`src/rtl/pipe_control_hazard.sv`:
```
// pipe_control_hazard: main decoder, D->E / E->M / M->W control pipeline
// and hazard unit (stalls, flush, forwarding) for the 5-stage MIPS core.
// Optional macro PIPE_HAZARD_PERF_CNT_EN adds stall/branch performance
// counters; without it both counter ports are tied to zero.
module pipe_control_hazard #(
  parameter int CNT_W = 32,
  parameter int REG_W = 5
) (
  input  logic             clk,
  input  logic             reset,
  input  logic [5:0]       op,
  input  logic [5:0]       funct,
  input  logic             equalD,
  input  logic [REG_W-1:0] rsD,
  input  logic [REG_W-1:0] rtD,
  input  logic [REG_W-1:0] rsE,
  input  logic [REG_W-1:0] rtE,
  input  logic [REG_W-1:0] writeregE,
  input  logic [REG_W-1:0] writeregM,
  input  logic [REG_W-1:0] writeregW,
  output logic             pcsrcD,
  output logic             regdstE,
  output logic             alusrcE,
  output logic [2:0]       alucontrolE,
  output logic             memwriteM,
  output logic             memtoregW,
  output logic             regwriteW,
  output logic             stallF,
  output logic             stallD,
  output logic             flushE,
  output logic             forwardAD,
  output logic             forwardBD,
  output logic [1:0]       forwardAE,
  output logic [1:0]       forwardBE,
  output logic [CNT_W-1:0] stallcount,
  output logic [CNT_W-1:0] branchcount
);

  localparam logic [5:0] OP_RTYPE = 6'b000000;
  localparam logic [5:0] OP_LW    = 6'b100011;
  localparam logic [5:0] OP_SW    = 6'b101011;
  localparam logic [5:0] OP_BEQ   = 6'b000100;
  localparam logic [5:0] OP_ADDI  = 6'b001000;
  localparam logic [REG_W-1:0] REG_ZERO = {REG_W{1'b0}};

  // Decode-stage control
  logic       regwriteD, regdstD, alusrcD, branchD, memwriteD, memtoregD;
  logic [2:0] alucontrolD;
  // Pipelined control not exported as ports
  logic       regwriteE, memtoregE, memwriteE;
  logic       regwriteM, memtoregM;
  logic       lwstall, branchstall, hazard;

  // E-stage forward select: M result wins over W; $0 never forwards.
  function automatic logic [1:0] fwdSelE(input logic [REG_W-1:0] src,
                                         input logic [REG_W-1:0] wrM,
                                         input logic             wenM,
                                         input logic [REG_W-1:0] wrW,
                                         input logic             wenW);
    if ((src != REG_ZERO) && (src == wrM) && wenM) begin
      return 2'b10;
    end else if ((src != REG_ZERO) && (src == wrW) && wenW) begin
      return 2'b01;
    end else begin
      return 2'b00;
    end
  endfunction

  // Main decoder: unsupported op/funct decode to an all-zero bubble.
  always_comb begin
    regwriteD   = 1'b0;
    regdstD     = 1'b0;
    alusrcD     = 1'b0;
    branchD     = 1'b0;
    memwriteD   = 1'b0;
    memtoregD   = 1'b0;
    alucontrolD = 3'b000;
    case (op)
      OP_RTYPE: begin
        case (funct)
          6'b100000: begin regwriteD = 1'b1; regdstD = 1'b1; alucontrolD = 3'b010; end
          6'b100010: begin regwriteD = 1'b1; regdstD = 1'b1; alucontrolD = 3'b110; end
          6'b100100: begin regwriteD = 1'b1; regdstD = 1'b1; alucontrolD = 3'b000; end
          6'b100101: begin regwriteD = 1'b1; regdstD = 1'b1; alucontrolD = 3'b001; end
          6'b101010: begin regwriteD = 1'b1; regdstD = 1'b1; alucontrolD = 3'b111; end
          default:   begin regwriteD = 1'b0; regdstD = 1'b0; alucontrolD = 3'b000; end
        endcase
      end
      OP_LW:   begin regwriteD = 1'b1; alusrcD = 1'b1; memtoregD = 1'b1; alucontrolD = 3'b010; end
      OP_SW:   begin alusrcD = 1'b1; memwriteD = 1'b1; alucontrolD = 3'b010; end
      OP_BEQ:  begin branchD = 1'b1; alucontrolD = 3'b110; end
      OP_ADDI: begin regwriteD = 1'b1; alusrcD = 1'b1; alucontrolD = 3'b010; end
      default: begin regwriteD = 1'b0; alucontrolD = 3'b000; end
    endcase
  end

  // Branch resolution, forwarding selects and stall/flush generation.
  always_comb begin
    pcsrcD      = branchD & equalD;
    forwardAE   = fwdSelE(rsE, writeregM, regwriteM, writeregW, regwriteW);
    forwardBE   = fwdSelE(rtE, writeregM, regwriteM, writeregW, regwriteW);
    forwardAD   = (rsD != REG_ZERO) && (rsD == writeregM) && regwriteM;
    forwardBD   = (rtD != REG_ZERO) && (rtD == writeregM) && regwriteM;
    lwstall     = memtoregE & ((rtE == rsD) | (rtE == rtD));
    branchstall = branchD &
                  ((regwriteE & ((writeregE == rsD) | (writeregE == rtD))) |
                   (memtoregM & ((writeregM == rsD) | (writeregM == rtD))));
    hazard      = lwstall | branchstall;
    stallF      = hazard;
    stallD      = hazard;
    flushE      = hazard;
  end

  // D->E control register: reset or flush inserts a bubble.
  always_ff @(posedge clk) begin
    if (!reset || flushE) begin
      regwriteE   <= 1'b0;
      memtoregE   <= 1'b0;
      memwriteE   <= 1'b0;
      alucontrolE <= 3'b000;
      alusrcE     <= 1'b0;
      regdstE     <= 1'b0;
    end else begin
      regwriteE   <= regwriteD;
      memtoregE   <= memtoregD;
      memwriteE   <= memwriteD;
      alucontrolE <= alucontrolD;
      alusrcE     <= alusrcD;
      regdstE     <= regdstD;
    end
  end

  // E->M and M->W control registers advance every cycle.
  always_ff @(posedge clk) begin
    if (!reset) begin
      regwriteM <= 1'b0;
      memtoregM <= 1'b0;
      memwriteM <= 1'b0;
      regwriteW <= 1'b0;
      memtoregW <= 1'b0;
    end else begin
      regwriteM <= regwriteE;
      memtoregM <= memtoregE;
      memwriteM <= memwriteE;
      regwriteW <= regwriteM;
      memtoregW <= memtoregM;
    end
  end

`ifdef PIPE_HAZARD_PERF_CNT_EN
  logic [CNT_W-1:0] stallCnt, branchCnt;

  // Performance counters: count stall and taken-branch edges, wrapping.
  always_ff @(posedge clk) begin
    if (!reset) begin
      stallCnt  <= {CNT_W{1'b0}};
      branchCnt <= {CNT_W{1'b0}};
    end else begin
      stallCnt  <= stallF ? stallCnt + {{(CNT_W-1){1'b0}}, 1'b1} : stallCnt;
      branchCnt <= pcsrcD ? branchCnt + {{(CNT_W-1){1'b0}}, 1'b1} : branchCnt;
    end
  end

  assign stallcount  = stallCnt;
  assign branchcount = branchCnt;
`else
  assign stallcount  = {CNT_W{1'b0}};
  assign branchcount = {CNT_W{1'b0}};
`endif

endmodule

```
`config.mk`:
```
export PLATFORM = asap7
export DESIGN_NAME = pipe_control_hazard
export DESIGN_NICKNAME = d
export VERILOG_FILES = /design/src/rtl/pipe_control_hazard.sv
export SDC_FILE = /design/constraint.sdc
export NUM_CORES = 1
export LEC_CHECK = 0
export BUFFER_PORTS_ARGS = -buffer_cell BUFx2_ASAP7_75t_R
export CAP_MARGIN = 0
export CORE_AREA = 1 1 9 9.2
export CORNER = BC
export CTS_CLUSTER_DIAMETER = 25
export CTS_CLUSTER_SIZE = 40
export DETAILED_ROUTE_END_ITERATION = 8
export DIE_AREA = 0 0 10 10.2
export GPL_ROUTABILITY_DRIVEN = 1
export GPL_TIMING_DRIVEN = 0
export HOLD_SLACK_MARGIN = 8.0
export PLACE_DENSITY = 0.75
export SLEW_MARGIN = 25
export SYNTH_ARGS = -nofsm -noshare
export SYNTH_HDL_FRONTEND = slang
export SYNTH_SLANG_ARGS = --single-unit
```
`constraint.sdc`:
```
# times in ps, capacitances in fF
create_clock -name clk -period 310 [get_ports clk]
set_input_delay 77.5 -clock clk [delete_from_list [all_inputs] [get_ports clk]]
set_output_delay 77.5 -clock clk [all_outputs]
set_load 1 [all_outputs]
```
# Yosys cells after proc, flatten, opt, wreduce, memory -nomap -nowiden
# Index checks and enable logic that the tools add are counted.
# totals
word_cells,78
ff_bits,13
output_inout_bits,82
# op_classes
n_mux,12
reduce_logical,23
eq_ne,21
bitwise_logic,11
# ops
op,count
$eq 5x5->1,12
$eq 6x6->1 const B,7
$reduce_bool 5->1,4
$logic_and 1x1->1,12
$pmux 3 s4,1
$pmux 3 s3,1
$mux 1,7
$eq 6x3->1 const B,1
$eq 6x4->1 const B,1
$logic_not 6->1,1
$and 1x1->1,5
$or 1x1->1,5
$reduce_or 5->1,1
$mux 2,2
$reduce_or 2->1,2
$reduce_or 3->1,1
$pmux 1 s2,1
$logic_not 1->1,1
$logic_or 1x1->1,1
$not 1->1,1

# Depth between registers and ports, before layout
# Gate-level depths: netlist (run 1).
# depth
word_depth,8
ltp_mapped,6
ltp_nobuf,5

# Worst setup path before layout (run 1)
# Ideal clock, no wire load.
# synth_timing
path_kind,input port to output port
start,input port op[1]
end,output port stallD
t_arrival_ps,196.1
path_slack_ps,36.4
stages,6
required_time_ps,232.5
cell_sequence,OR4x1 -> OR4x1 -> AO21x1 -> AND2x4 -> NAND2x1 -> BUFx2
# synth_via
elab_chain_cells,4
# synth_lines
item,line,text
from (decl),11,"input logic [5:0] op,"
$eq 6x3->1,78,case (op)
$mux 1,78,
$and 1x1->1,105,branchstall = branchD &
$or 1x1->1,108,hazard = lwstall | branchstall;
to (decl),29,"output logic stallD,"
# Every way passes these cells.

# Worst setup path in the final report (run 1)
# Same ends and word-level chain as after synthesis.

==> flow_summary.toml, run 1 <==
[critical_path]
timing.critical_path.required_ps = 233
endpoint_type_of_the_worst_setup_path = "output pin"
timing_worst_setup_path_type = "input pin to output pin"
worstSetupStartpointType = "input pin"
timing.reg2reg.worst_path_depth = 5
arrival_ps = 226
cp_num_buf_inv = 3
critical_path_cell_count = 8
endpoint = "stallD"
timing.critical_path.max_delay_family = "simple AND/OR/NAND/NOR gates"
crit_chain = "BUFx2 > OR4x1 > OR4x1 > AO21x1 > AND2x4 > NAND2x1 > BUFx2 > BUFx2"
critical-path-max-stage-delay_ps = 32
cp_common_cell = "BUFx2_ASAP7_75t_R"
worst_setup_path_startpoint = "op[1]"
startpoint_of_the_lowest_slack_register_to_register_path = "memtoregE"
worst-path-max-fanout = 7
crit_path_top_delay_cell = "OR4x1_ASAP7_75t_R"
reg2reg_to = "memtoregE"
ff2ff_setup_slack_ps = 172

[clock_network]
post_cts_hold_buffer_count = 0
cts_max_path_buffers = 2
cts.root.buffer_cell = "BUFx2_ASAP7_75t_R"
tritoncts.num_buffers = 3
post_cts_resize_count = 0
cts_post_setup_buffers_inserted = 0
clkLatencyLatePin_ps = 31
cts.htree.levels = 1
tritoncts = "built"
cts.sinks = 13
clkSlewWorstSetupHoldPaths_ps = 17

[grt]
number_of_global_route_vias_before_repair = 2128
overflow = 0
largest_net_degree_at_the_start_of_global_routing = 11
globalRouteTotalUtil_pct = 6.78
grt_pass1_wl_um = 895

[timing]
worst-slew-pin-transition_ps = 36.3
final.min_clock_period_ps = 303
slew_violations = 0
setup-tns-final_ps = 0
timing.hold.ws_ps = 42.2
report.final.setup_viol = 0
final_hold_viol_count = 0
finClkSkew_ps = 2.35
clock.fmax_mhz = 3300
layout_worst_path_cycle_share_pct = 97.8
slew_headroom_pct = 88.7
rsz_0062_raised_after_global_routing = "false"

[logic_synthesis]
synthTopCellsByCount = "BUFx2_ASAP7_75t_R (67), XOR2x2_ASAP7_75t_R (30), INVx1_ASAP7_75t_R (21)"
yosysUniqueCellTypes = 22
post-synth-top-area-cell = "BUFx2_ASAP7_75t_R"
ys_dominant_reg_cell = "DFFHQNx1_ASAP7_75t_R"
avgSynthCellArea_um2 = 0.111
yosys_warnings = 1
yosys_top_cell_area_share_pct = 19.8
netlist_instances = 223
yosys.cell_count.top_type = "BUFx2_ASAP7_75t_R"
synth-seq-cells = 13
yosys-top-cells-area = "BUFx2_ASAP7_75t_R (20%), XOR2x2_ASAP7_75t_R (20%), DFFHQNx1_ASAP7_75t_R (15%)"
synth_seq_area_share_pct = 15.4
mappedNetlistArea_um2 = 24.7
synth-async-reset-ratio_pct = 0

[drt]
drt_first_iter_violations = 16
vias_per_cell = 4.92
drt.antenna.violating_nets = 0
remaining_drc_errors = 0
via_count = 2058
drt_wl_total_um = 560
m4_layer_wire_length_in_the_routed_design_um = 103
routed_wire_length_per_instance_um = 1.34
wl_m3_um = 225
number_of_iterations_in_the_first_detailed_routing_pass = 4
wl_m2_um = 171

[floorplan]
core_um2 = 64.3
die_w_um = 10
initial_utilization_pct = 38.3
die_area_um2 = 102
die_h_um = 10.2
rows = 30
boundaryPins = 132

[place]
gp_routability_congestion = 0.530
hpwlAfterDp_um = 517
port-buffer-count = 67

[run_status]
result_of_the_run = "complete, no violations"

[job]
max_cap_viol_count = 0

[power_and_ir_drop]
power.density_cell_area_nw_per_um2 = 6470
worst_ir_drop_on_vdd_mv = 1.14
total_leakage_power_nw = 23.7

[final_layout]
num-fill-cells = 347
number_of_nets_in_the_layout = 409
areaGrowthSynthToFinish_pct = 40.3
share_of_final_layout_standard_cells_stronger_than_drive_strength_1_pct = 57.8
antenna_cell_count = 0

[hold_path]
hold_path.class = "flop to flop"
-- cell families (layout without fill, tap and decap cells) --
| group | count (synthesis) | count (layout) | share of synthesized area [%] |
|---|---|---|---|
| xor+xnor | 50 | 50 | 32.5 |
| buf+inv | 88 | 160 | 23.5 |
| flops | 13 | 13 | 15.4 |
| compound gates | 13 | 13 | 5.03 |
| other cells | 1 | 64 | 0.177 |
| simple gates | 58 | 58 | 23.4 |
-- where the power goes --
group          leakage (nW)  internal [mW]  switching (mW)
sequential             2.14         0.0635        0.000149
clock                 0.359         0.0347          0.0215
combinational          21.2         0.0645          0.0396
-- worst min-delay path by stage --
stage               startpoint   endpoint  slack [ps]  cells past startpoint
finish               memwriteE  memwriteM          42                      2
global route         memwriteE  memwriteM          45                      2
CTS                  memwriteE  memwriteM          43                      2
detailed placement   memwriteE  memwriteM          42                      2
global placement     memwriteE  memwriteM          42                      2
floorplan            memwriteE  memwriteM          41                      2
-- cell usage in the layout, fill, tap and decap left out, types with 6 or more instances in the layout --
master,instances
BUFx2_ASAP7_75t_R,137
TIELOx1_ASAP7_75t_R,64
XOR2x2_ASAP7_75t_R,30
INVx1_ASAP7_75t_R,21
XNOR2x2_ASAP7_75t_R,20
DFFHQNx1_ASAP7_75t_R,13
AO21x1_ASAP7_75t_R,9
NOR2x1_ASAP7_75t_R,9
OR5x1_ASAP7_75t_R,8
AND3x1_ASAP7_75t_R,7
AND4x1_ASAP7_75t_R,7
AND2x2_ASAP7_75t_R,7
OR4x1_ASAP7_75t_R,6
-- tightest hold or removal path, cell delays in order, from the launching register on --
cell and delay (ps):
DFFHQNx1_ASAP7_75t_R 36, INVx1_ASAP7_75t_R 5, AND2x2_ASAP7_75t_R 14
-- stage by stage --
stage          instances  setup WS, ps  power (mW)  instance area [µm²]  util, %
4_1_cts              417          2.80       0.223                 34.5     53.7
2_1_floorplan        286          36.4       0.140                 27.4        -
3_5_place_dp         413          3.48       0.169                 34.0     52.9
6_report             418          6.72       0.224                 34.6     53.8
5_1_grt              418          1.02       0.231                 34.6     53.8
3_3_place_gp         413          3.68       0.168                 34.0     52.9
-- flip-flops by register name, indices dropped and copies added (netlist names) --
name         flops
alucontrolE      3
alusrcE          1
memtoregE        1
memtoregM        1
memtoregW        1
memwriteE        1
memwriteM        1
regdstE          1
regwriteE        1
regwriteM        1
regwriteW        1
-- final cells by class --
cell class	count	area, µm²	share of cell area [%]
buffer	67	4.88	14.1
clock buffer	4	0.452	1.31
inverter	21	0.919	2.66
multi-input combinational	121	15.0	43.4
sequential	13	3.79	11.0
tap	60	1.75	5.06
tie	64	2.80	8.09
timing repair buffer	68	4.97	14.4
-- per-layer routing --
metal,vias to the layer above,global-route usage [%],share of wire [%]
M5,0,4.24,11
M6,0,0,0
M7,-,0,0
M2,923,12.5,31
M4,67,4.73,18
M1,873,-,-
M3,195,12.2,40
No activity file was read; power rests on OpenSTA's default activity.
==> run 2: changes to the inputs <==
--- a/config.mk
+++ b/config.mk
@@ -16,7 +16,7 @@
 export GPL_ROUTABILITY_DRIVEN = 1
 export GPL_TIMING_DRIVEN = 0
 export HOLD_SLACK_MARGIN = 8.0
-export PLACE_DENSITY = 0.75
+export PLACE_DENSITY = 0.86
 export SLEW_MARGIN = 25
 export SYNTH_ARGS = -nofsm -noshare
 export SYNTH_HDL_FRONTEND = slang
==> flow_summary.toml, run 2 (synthesis results as in run 1) <==
[drt]
drt.antenna.violating_nets = 0
drt_first_iter_violations = 10
via_count = 2055
vias_per_cell = 4.92
routed_wire_length_per_instance_um = 1.35
drt_wl_total_um = 563
number_of_iterations_in_the_first_detailed_routing_pass = 3
remaining_drc_errors = 0

[clock_network]
clkLatencyLatePin_ps = 30
cts.htree.levels = 1
tritoncts = "built"
post_cts_hold_buffer_count = 0
clkSlewWorstSetupHoldPaths_ps = 16
tritoncts.num_buffers = 3
cts.sinks = 13
cts_post_setup_buffers_inserted = 0
cts.root.buffer_cell = "BUFx2_ASAP7_75t_R"
post_cts_resize_count = 0
cts_max_path_buffers = 2

[final_layout]
layout_common_cells = "BUFx2_ASAP7_75t_R (138), TIELOx1_ASAP7_75t_R (64), XOR2x2_ASAP7_75t_R (30), INVx1_ASAP7_75t_R (21), XNOR2x2_ASAP7_75t_R (20)"
layout.cells.most_common = "BUFx2_ASAP7_75t_R"
antenna_cell_count = 0
registers.top_by_ff_count = "alucontrolE"
areaGrowthSynthToFinish_pct = 39.6
number_of_nets_in_the_layout = 409
share_of_final_layout_standard_cells_stronger_than_drive_strength_1_pct = 57.8
largest_register_ff_count = 3

[power_and_ir_drop]
power.density_cell_area_nw_per_um2 = 5950
fin_total_pwr_uw = 205
worst_ir_drop_on_vdd_mv = 1.35
total_leakage_power_nw = 23.5

[grt]
globalRouteTotalUtil_pct = 6.86
number_of_global_route_vias_before_repair = 2131
largest_net_degree_at_the_start_of_global_routing = 11
grt_pass1_wl_um = 903
overflow = 0

[hold_path]
hold_path.class = "flop to flop"
hold_start = "memwriteE"
hold-path-cell-count = 2
hold_path_end = "memwriteM"

[critical_path]
timing.reg2reg.worst_path_depth = 5
arrival_ps = 228
startpoint_of_the_lowest_slack_register_to_register_path = "memtoregE"
timing_worst_setup_path_type = "input pin to output pin"
worstSetupStartpointType = "input pin"
timing.critical_path.required_ps = 233
worst-path-max-fanout = 7
ff2ff_setup_slack_ps = 172
endpoint_type_of_the_worst_setup_path = "output pin"
reg2reg_to = "memtoregE"

[floorplan]
core_um2 = 64.3
boundaryPins = 132
initial_utilization_pct = 38.3
rows = 30
die_area_um2 = 102
die_w_um = 10
die_h_um = 10.2

[timing]
worst-slew-pin-transition_ps = 37.6
final.min_clock_period_ps = 305
report.final.setup_viol = 0
clock.fmax_mhz = 3280
setup-tns-final_ps = 0
finClkSkew_ps = 1.49
layout_worst_path_cycle_share_pct = 98.4
rsz_0062_raised_after_global_routing = "false"
timing.hold.ws_ps = 41.6
slew_violations = 0
slew_headroom_pct = 88.3
final_hold_viol_count = 0

[run_status]
result_of_the_run = "complete, no violations"

[place]
port-buffer-count = 67
gp_routability_congestion = 0.555
hpwlAfterDp_um = 518

[job]
max_cap_viol_count = 0
## run 2: cell types whose count changed in the layout (fill, tap and decap cells not counted)
cell | before | now
BUFx2_ASAP7_75t_R | 137 | 138
BUFx12_ASAP7_75t_R | 1 | 0
## run 2: worst max-delay path, stage by stage
cell and delay [ps]:
BUFx2_ASAP7_75t_R 13, OR4x1_ASAP7_75t_R 32, OR4x1_ASAP7_75t_R 28, AO21x1_ASAP7_75t_R 18, AND2x4_ASAP7_75t_R 16, NAND2x1_ASAP7_75t_R 12, BUFx2_ASAP7_75t_R 16, BUFx2_ASAP7_75t_R 13
## run 2: metrics by stage
stage	setup WS (ps)	utilization [%]	cells	area, µm²
2_1_floorplan	36.4	-	286	27.4
3_3_place_gp	4.22	52.9	413	34.0
3_5_place_dp	2.68	52.9	413	34.0
4_1_cts	2.59	53.4	417	34.3
5_1_grt	1.29	53.5	418	34.4
6_report	4.94	53.5	418	34.4
## run 2: report_power, final
part	internal, mW	switching [mW]
Combinational	0.0645	0.0394
Sequential	0.0636	0.000145
Clock	0.0171	0.0199
## run 2: routing by layer
layer	GRT usage [%]	routed length [µm]	up-vias	part of all wire, %
M2	12.3	181	924	32
M1	-	-	873	-
M4	5.61	109	62	19
M7	0	0	-	0
M5	3.90	52	0	9.2
M3	12.3	220	196	39
M6	0	0	0	0
## run 2: cell type report
type,instances,area [µm²]
Tie cell,64,2.80
Fill cell,326,29.9
Tap cell,60,1.75
Sequential cell,13,3.79
Multi-Input combinational cell,121,15.0
Buffer,67,4.88
Clock buffer,4,0.292
Inverter,21,0.919
Timing Repair Buffer,68,4.97
## run 2: worst max path at each step
stage	start	to	depth (start not counted)
3_5_place_dp	op[3]	stallF	8
2_1_floorplan	op[1]	stallD	6
3_3_place_gp	op[3]	stallF	8
5_1_grt	op[1]	stallF	8
6_report	op[1]	stallF	8
4_1_cts	op[3]	stallF	8
==> run 3: changes to the inputs <==
==> constraint.sdc (replaced) <==
# times in ps, capacitances in fF
create_clock -name clk -period 310 [get_ports clk]
set_input_delay 15.5 -clock clk [delete_from_list [all_inputs] [get_ports clk]]
set_output_delay 15.5 -clock clk [all_outputs]
set_load 1 [all_outputs]
==> flow_summary.toml, run 3 (synthesis results as in run 1) <==
[timing]
rsz_0062_raised_after_global_routing = "false"
clock.fmax_mhz = 5180
final_hold_viol_count = 0
slew_headroom_pct = 88.2
worst-slew-pin-transition_ps = 37.7
slew_violations = 0
setup-tns-final_ps = 0
report.final.setup_viol = 0
finClkSkew_ps = 1.48
final.min_clock_period_ps = 193
layout_worst_path_cycle_share_pct = 62.3

[clock_network]
clkLatencyLatePin_ps = 30
clkSlewWorstSetupHoldPaths_ps = 16
tritoncts = "built"
tritoncts.num_buffers = 3
cts_max_path_buffers = 2
cts.sinks = 13
cts_post_setup_buffers_inserted = 0
cts.root.buffer_cell = "BUFx2_ASAP7_75t_R"
cts.htree.levels = 1

[final_layout]
postLayoutCellArea_um2 = 34.4
layout.cells.most_common = "BUFx2_ASAP7_75t_R"
number_of_nets_in_the_layout = 409
largest_register_ff_count = 3
antenna_cell_count = 0
layout.core_utilization_pct = 53.5
layout_common_cells = "BUFx2_ASAP7_75t_R (139), TIELOx1_ASAP7_75t_R (64), XOR2x2_ASAP7_75t_R (30), INVx1_ASAP7_75t_R (21), XNOR2x2_ASAP7_75t_R (20)"
share_of_final_layout_standard_cells_stronger_than_drive_strength_1_pct = 57.8
registers.top_by_ff_count = "alucontrolE"
areaGrowthSynthToFinish_pct = 39.6

[critical_path]
timing_worst_setup_path_type = "flop to output pin"
worstSetupStartpointType = "flop"
endpoint_type_of_the_worst_setup_path = "output pin"
cp_num_buf_inv = 3
crit_chain = "INVx1 > AND3x1 > AOI22x1 > AND2x4 > NAND2x1 > BUFx2 > BUFx2"
arrival_ps = 178
timing.critical_path.max_delay_family = "simple AND/OR/NAND/NOR gates"
critical-path-max-stage-delay_ps = 35
timing.critical_path.required_ps = 295
worst-path-max-fanout = 7
cp_common_cell = "BUFx2_ASAP7_75t_R"
crit_path_top_delay_cell = "DFFHQNx1_ASAP7_75t_R"

[hold_path]
hold_path.class = "input pin to flop"

[place]
hpwlAfterDp_um = 518
placed_area_um2 = 34.0
port-buffer-count = 67
gp_routability_congestion = 0.555

[grt]
largest_net_degree_at_the_start_of_global_routing = 11
globalRouteTotalUtil_pct = 6.89
grt_pass1_wl_um = 907
overflow = 0
number_of_global_route_vias_before_repair = 2140

[power_and_ir_drop]
total_leakage_power_nw = 23.4
clock_power_share_pct = 18.0
worst_ir_drop_on_vdd_mv = 1.37
internal-power_uw = 145
power.density_cell_area_nw_per_um2 = 5950
share_seq_of_total_power_pct = 31.1
combinationalPowerShare_pct = 50.8
power.net_switching_uw = 59.6
swShare_pct = 29.1

[drt]
wl_m2_um = 182
routed_wire_length_per_instance_um = 1.36
number_of_iterations_in_the_first_detailed_routing_pass = 3
drt_wl_total_um = 570
vias_per_cell = 4.96
drt.antenna.violating_nets = 0
drt_first_iter_violations = 10
via_count = 2073
m4_layer_wire_length_in_the_routed_design_um = 110
remaining_drc_errors = 0
wl_m3_um = 223

[floorplan]
die_w_um = 10
initial_utilization_pct = 38.3
core_um2 = 64.3
rows = 30
die_h_um = 10.2
boundaryPins = 132
die_area_um2 = 102

[run_status]
result_of_the_run = "complete, no violations"

[job]
max_cap_viol_count = 0
run 3: cell types whose count changed in the layout (fill, tap and decap cells not counted):
cell / delta
BUFx2_ASAP7_75t_R: +1
BUFx3_ASAP7_75t_R: -1
run 3: worst paths after layout:
check | from | end | slack [ps] | depth (start not counted)
max | memtoregE | stallF | 117 | 7
max reg2reg | memtoregE | memtoregE | 172 | 5
min | op[3] | memwriteE | 10 | 3
min reg2reg | memwriteE | memwriteM | 42 | 2
run 3: metal layers:
layer	GRT usage, %	vias to the layer above	share of wire (%)
M1	-	873	-
M2	12.4	938	32
M3	12.3	198	39
M4	5.53	64	19
M5	3.90	0	9.5
M6	0	0	0
M7	0	-	0
run 3: power by group through the flow:
| stage | clock (mW) | combinational (mW) | sequential (mW) |
|---|---|---|---|
| after CTS | 0.0377 | 0.103 | 0.0638 |
| after global placement | 0 | 0.102 | 0.0661 |
| after detailed placement | 0 | 0.102 | 0.0661 |
| after floorplan | 0 | 0.0742 | 0.0661 |
| after global routing | 0.0396 | 0.109 | 0.0637 |
| final | 0.0370 | 0.104 | 0.0638 |
run 3: area by class of cell:
cell class	instances	area, µm²
fill	326	29.9
inverter	21	0.919
clock buffer	4	0.292
buffer	67	4.88
multi-input combinational	121	15.0
tap	60	1.75
sequential	13	3.79
timing repair buffer	68	4.96
tie	64	2.80
run 3: per-stage QoR:
step	hold WS (ps)	setup slack [ps]	std cells	power (mW)
4_1_cts	8.44	116	418	0.204
6_report	10.0	117	418	0.205
5_1_grt	8.29	109	418	0.212
3_3_place_gp	34.7	128	413	0.168
3_5_place_dp	34.8	127	413	0.169
2_1_floorplan	18.3	160	286	0.140
run 3: worst register-to-register path, stage delays in order, from the launching register on:
cell,delay (ps)
DFFHQNx1_ASAP7_75t_R,37
INVx1_ASAP7_75t_R,10
AND3x1_ASAP7_75t_R,15
AOI22x1_ASAP7_75t_R,16
AND2x4_ASAP7_75t_R,20
AND5x1_ASAP7_75t_R,32
run 3: repair_timing:
action                                 CTS  global route
gates resized for setup                  0             0
endpoints found under the hold margin    2             0
hold buffers                             1             0
